## src/rtl/csr2_seq_loader.sv

```systemverilog
// Sequencer that stages four 32-bit CSR words, pulses them into the csr2
// peripheral, and snapshots the peripheral's readback after a settle window.
module csr2_seq_loader #(
    parameter int unsigned SETTLE    = 2,
    parameter logic [31:0] STAGE_RST = 32'h0
) (
    input  logic         clk,
    input  logic         rst,
    input  logic         bus_we,
    input  logic [3:0]   bus_addr,
    input  logic [31:0]  bus_wdata,
    output logic [31:0]  bus_rdata,
    output logic         busy,
    output logic         done_irq,
    output logic         csr2_we,
    output logic [127:0] csr2_wdata,
    output logic [3:0]   csr2_addr,
    input  logic [127:0] csr2_rdata
);

    typedef enum logic [1:0] {
        IDLE  = 2'd0,
        PULSE = 2'd1,
        WAIT  = 2'd2
    } state_t;

    localparam logic [3:0] SETTLE_CNT = 4'(SETTLE);

    state_t      state_r;
    logic [3:0]  cnt_r;
    logic [3:0]  mask_r;
    logic [31:0] stage_r [4];
    logic [31:0] snap_r  [4];
    logic        done_r;
    logic        ovr_r;

    logic        idle_s;
    logic        ctrl_wr_s;
    logic        commit_s;
    logic        stage_wr_s;
    logic        capture_s;
    logic [3:0]  mask_s;
    logic [31:0] status_s;
    logic [31:0] rdata_s;

    // Bus decode and sequencing conditions
    always_comb begin
        idle_s     = (state_r == IDLE);
        ctrl_wr_s  = bus_we && (bus_addr == 4'd8);
        commit_s   = ctrl_wr_s && bus_wdata[0];
        stage_wr_s = bus_we && (bus_addr[3:2] == 2'b00);
        capture_s  = (state_r == WAIT) && (cnt_r == 4'd1);
        if (bus_wdata[7:4] == 4'h0) begin
            mask_s = 4'hF;
        end else begin
            mask_s = bus_wdata[7:4];
        end
        status_s = {24'h0, mask_r, 1'b0, ovr_r, done_r, busy};
    end

    // Commit sequencer with registered peripheral-side outputs and snapshot capture
    always_ff @(posedge clk) begin
        if (rst) begin
            state_r   <= IDLE;
            cnt_r     <= 4'd0;
            mask_r    <= 4'h0;
            csr2_we   <= 1'b0;
            csr2_addr <= 4'h0;
            busy      <= 1'b0;
            for (int i = 0; i < 4; i++) begin
                snap_r[i] <= 32'h0;
            end
        end else begin
            case (state_r)
                IDLE: begin
                    if (commit_s) begin
                        state_r   <= PULSE;
                        mask_r    <= mask_s;
                        csr2_we   <= 1'b1;
                        csr2_addr <= mask_s;
                        busy      <= 1'b1;
                    end else begin
                        csr2_we   <= 1'b0;
                        csr2_addr <= 4'h0;
                        busy      <= 1'b0;
                    end
                end
                PULSE: begin
                    state_r   <= WAIT;
                    cnt_r     <= SETTLE_CNT;
                    csr2_we   <= 1'b0;
                    csr2_addr <= 4'h0;
                    busy      <= 1'b1;
                end
                WAIT: begin
                    if (cnt_r == 4'd1) begin
                        state_r <= IDLE;
                        busy    <= 1'b0;
                        for (int i = 0; i < 4; i++) begin
                            snap_r[i] <= csr2_rdata[32*i +: 32];
                        end
                    end else begin
                        busy    <= 1'b1;
                    end
                    cnt_r <= cnt_r - 4'd1;
                end
                default: begin
                    state_r   <= IDLE;
                    csr2_we   <= 1'b0;
                    csr2_addr <= 4'h0;
                    busy      <= 1'b0;
                end
            endcase
        end
    end

    // Staging words; frozen while a sequence is in flight
    always_ff @(posedge clk) begin
        if (rst) begin
            for (int i = 0; i < 4; i++) begin
                stage_r[i] <= STAGE_RST;
            end
        end else if (stage_wr_s && idle_s) begin
            stage_r[bus_addr[1:0]] <= bus_wdata;
        end
    end

    // Sticky flags; a capture or overrun event beats a same-cycle clear
    always_ff @(posedge clk) begin
        if (rst) begin
            done_r <= 1'b0;
            ovr_r  <= 1'b0;
        end else begin
            if (capture_s) begin
                done_r <= 1'b1;
            end else if (ctrl_wr_s && bus_wdata[1]) begin
                done_r <= 1'b0;
            end
            if (!idle_s && (stage_wr_s || commit_s)) begin
                ovr_r <= 1'b1;
            end else if (ctrl_wr_s && bus_wdata[2]) begin
                ovr_r <= 1'b0;
            end
        end
    end

    // Read mux
    always_comb begin
        rdata_s = 32'h0;
        case (bus_addr[3:2])
            2'b00: rdata_s = stage_r[bus_addr[1:0]];
            2'b01: rdata_s = snap_r[bus_addr[1:0]];
            2'b10: begin
                if (bus_addr[1:0] == 2'b00) begin
                    rdata_s = status_s;
                end else begin
                    rdata_s = 32'h0;
                end
            end
            default: rdata_s = 32'h0;
        endcase
    end

    // Registered read data, one cycle behind the address
    always_ff @(posedge clk) begin
        if (rst) begin
            bus_rdata <= 32'h0;
        end else begin
            bus_rdata <= rdata_s;
        end
    end

    assign done_irq   = done_r;
    assign csr2_wdata = {stage_r[3], stage_r[2], stage_r[1], stage_r[0]};

endmodule

```

## config.mk

```make
export PLATFORM = ihp-sg13g2
export DESIGN_NAME = csr2_seq_loader
export DESIGN_NICKNAME = d
export VERILOG_FILES = /design/src/rtl/csr2_seq_loader.sv
export SDC_FILE = /design/constraint.sdc
export NUM_CORES = 1
export LEC_CHECK = 0
export BUFFER_PORTS_ARGS = -buffer_cell sg13g2_buf_4
export CAP_MARGIN = 15
export CORE_MARGIN = 24
export CORE_UTILIZATION = 30
export DETAILED_ROUTE_END_ITERATION = 8
export HOLD_SLACK_MARGIN = 0.02
export SETUP_SLACK_MARGIN = 0.05
export SYNTH_ARGS = -nofsm -noshare
export SYNTH_HDL_FRONTEND = slang
export SYNTH_SLANG_ARGS = --single-unit
```

## constraint.sdc

```tcl
create_clock -name clk -period 1.91 [get_ports clk]
set_clock_uncertainty 0.15 [all_clocks]
set_input_delay 0.4775 -clock clk [delete_from_list [all_inputs] [get_ports clk]]
set_output_delay 0.4775 -clock clk [all_outputs]
set_load 0.01 [all_outputs]
```

==> impl_results.md <==
- Crit path cell chain: nor2b_1, and3_2, buf_4, buf_1, buf_1, nand2_1, a21oi_1
- Maximum vdd ir drop: 7.99 mV
- DIE AREA: 126000 sq um
- DR WL Metal4: 490 um
- Reg-to-Reg End: snap_r[2][19]$_SDFFCE_PN0P_
- Metal3 wire len: 46.4 mm
- Critical path buffers and inverters: 3
- HP Class: reg -> reg
- Mapped Area: 28200 sq um
- Width of the die: 355 um
- Fin. Hold Viols: 0
- Fin. max-slew vios: 0
- Setup slack, reg-to-reg: 250 ps
- Total CTS buffers: 48
- Status: complete, no violations
- Vias in the first global route: 13900
- I/O Buffers: 333
- Grt total ovfl: 0
- Starting Density: 0.304
- Post-DRT Antenna Nets: 0
- Worst reg2reg path depth: 7
- Nature of the critical path endpoint: flip-flop
- Placer Congestion: 0.599
- Clk Latency, worst-skew pair: 270 ps
- Tapcells: 0
- IO Count: 334
- Vias: 12300
- Net switching power: 0.00245 W
- Top cell by count, worst path: buf_1
- Non-filler instance count after layout: 2266
- Clk pwr share: 0.379
- Number of hold buffers added after CTS: 0
- Reg-to-Reg Start: cnt_r[0]$_SDFFE_PP0P_
- DRC: 0
- Vias per cell: 5.43
- Initial antenna violation count: 0
- # diodes: 0
- Cells after Synth: 1498
- Fraction of layout instances using a drive strength above 1: 0.276
- WP data arrival: 1650 ps
- Pint: 0.0129 W
- Setup Buffers After CTS: 0
- Die Height: 355 um
- Slowest CP cell: and3_2
- Final Cycle Share: 0.867
- Clk buf depth: 3
- Largest net degree at the start of global routing: 9
- Row count: 80
- LEAKAGE: 3700 nW
- Crit Path Max Fanout: 7
- Final Setup Violations: 0
- Area grow syn2layout: 32.6%
- Worst setup SP type: flip-flop
- TritonCTS clock tree: done
- Sw Ratio: 0.159
- Slew HR: 0.850
- Core area: 92800 sq um
- Metal2 WL: 32.9 mm
- Max cap viols: 0
- Layout Utilization: 0.403
- Initial DRC count: 400
- CTS sink count: 306
- Post-Route Setup TNS: 0 ps
- Seq pwr share: 0.569
- CTS resizes: 0
- WL per Instance: 35.2 um
- CP Class: reg -> reg
- Final #Nets: 2433
- Worst-path clk slew: 30 ps
- Least-Margin Pin Slew: 375 ps
- Post-Place Cells: 2216
- Hold Crit Start: snap_r[2][3]$_SDFFCE_PN0P_
- Placed wire-length estimate: 67.0 mm
- Yosys warns: 1
- Seq/Total Area, Yosys: 0.531
- WHS Path Cells: 2
- CP max stage delay: 270 ps
- Max-fanout violation count: 0
- Period minus WS final: 1660 ps
- H-tree levels: 3
- All-Layer GR Usage: 0.0816
- First-pass GRT wire length: 115 mm
- Root Driver: buf_16
- CP required: 1900 ps
- Drt pass-1 iters: 4
- Crit-path leading delay family: simple AND/OR/NAND/NOR gates
- Fmax: 604 MHz
- Unrepaired setup endpoints after global routing: no
- Cell variety after synth: 31
- Mean post-synth cell area: 18.8 sq um
- Synth Register Bits: 306
- Comb pwr share: 0.052
- Detailed-route wire length: 79.8 mm
- Power per cell area: 411 nW/um^2
- Worst Hold Endpoint: snap_r[2][3]$_SDFFCE_PN0P_
## flip-flops by register name, summed over array words and instances (netlist names)
name       cells
state_r        2
csr2_we        1
busy           1
done_irq       1
stage_r      128
csr2_addr      4
snap_r       128
bus_rdata     32
mask_r         4
ovr_r          1
cnt_r          4
## layout by cell type (no fill, tap or decap), types with 4 or more instances in the layout
| cell | instances |
|---|---|
| nand2_2 | 90 |
| tiehi | 306 |
| nand3_1 | 5 |
| mux2_1 | 8 |
| buf_1 | 157 |
| buf_4 | 350 |
| and4_1 | 4 |
| nor3_1 | 13 |
| o21ai_1 | 11 |
| nor2_1 | 6 |
| a21oi_1 | 220 |
| nor4_1 | 4 |
| dfrbpq_1 | 306 |
| mux4_1 | 57 |
| buf_8 | 14 |
| a21oi_2 | 90 |
| a221oi_1 | 7 |
| nand2_1 | 495 |
| buf_16 | 50 |
| nor2b_1 | 6 |
| inv_1 | 10 |
| nand2b_1 | 10 |
| buf_2 | 28 |
| nand4_1 | 4 |
## final cells by class
| type | count | area, sq um |
|---|---|---|
| inverter | 10 | 54.4 |
| multi-input combinational | 1045 | 11100 |
| clock buffer | 50 | 2270 |
| fill | 5626 | 55300 |
| tie | 306 | 2220 |
| sequential | 306 | 15000 |
| timing repair buffer | 549 | 6800 |
## metrics by stage
| step | power, W | setup slack, ps | hold slack [ps] | area, sq um |
|---|---|---|---|---|
| 2_1_floorplan | 0.00923 | 356 | 121 | 30400 |
| 3_3_place_gp | 0.00961 | 125 | 133 | 35100 |
| 3_5_place_dp | 0.00962 | 88.5 | 137 | 35100 |
| 4_1_cts | 0.0154 | 107 | 144 | 37400 |
| 5_1_grt | 0.0157 | 65.6 | 157 | 37400 |
| 6_report | 0.0154 | 254 | 143 | 37400 |
## worst max-delay path by stage
stage / depth (start not counted) / endpoint / start / slack (ps)
finish: 7 / snap_r[2][19]$_SDFFCE_PN0P_ / cnt_r[0]$_SDFFE_PP0P_ / 250
global route: 7 / snap_r[2][19]$_SDFFCE_PN0P_ / cnt_r[0]$_SDFFE_PP0P_ / 70
CTS: 7 / snap_r[2][19]$_SDFFCE_PN0P_ / cnt_r[1]$_SDFFE_PP0P_ / 110
detailed placement: 7 / stage_r[1][13]$_SDFFCE_PN0P_ / bus_addr[2] / 90
global placement: 6 / bus_rdata[5]$_SDFF_PP0_ / bus_addr[0] / 120
floorplan: 7 / stage_r[1][4]$_SDFFCE_PN0P_ / bus_addr[2] / 360
## synthesized netlist by cell type (all sizes together)
master,number,area share
nand2,585,0.16
a21oi,310,0.12
dfrbpq,306,0.53
buf,136,0.074
mux4,57,0.077
nor3,14,0.0045
o21ai,11,0.0035
inv,10,0.0019
nand2b,10,0.0032
mux2,8,0.0051
a221oi,7,0.0036
nor2,6,0.0015
nor2b,6,0.0019
nand3,5,0.0016
nor4,5,0.0023
and4,4,0.0021
nand4,4,0.0015
and3,3,0.0013
nand3b,3,0.0013
or2,3,0.00096
or4,2,0.0010
a21o,1,0.00045
and2,1,0.00032
tiehi,1,0.00026
## cells by family (layout without fill, tap and decap cells)
| logic type | after synthesis | count (layout) | share of synthesized area |
|---|---|---|---|
| and+or+nand+nor | 651 | 651 | 0.186 |
| AOI/OAI and AO/OA | 329 | 329 | 0.125 |
| DFF | 306 | 306 | 0.531 |
| buffers and inverters | 146 | 609 | 0.0762 |
| muxes | 65 | 65 | 0.0821 |
| other | 1 | 306 | 0.000257 |
## tightest hold or removal path: stages, from the launching register on
cell,delay (ps)
dfrbpq_1,170
nand2_1,30
a21oi_1,50
## power by group through the flow
stage	Clock [W]	Combinational, W	Sequential (W)
6_report	0.00583	0.000802	0.00876
5_1_grt	0.00611	0.000867	0.00875
4_1_cts	0.00587	0.000797	0.00875
3_5_place_dp	0	0.000796	0.00883
3_3_place_gp	0	0.000788	0.00883
2_1_floorplan	0	0.000407	0.00882
## per-layer routing
layer,track usage,share of wire
Metal2,0.152,0.41
Metal3,0.171,0.58
Metal4,0,0.0061
Metal5,0,0.000038
(Power assumes the default switching activity.)
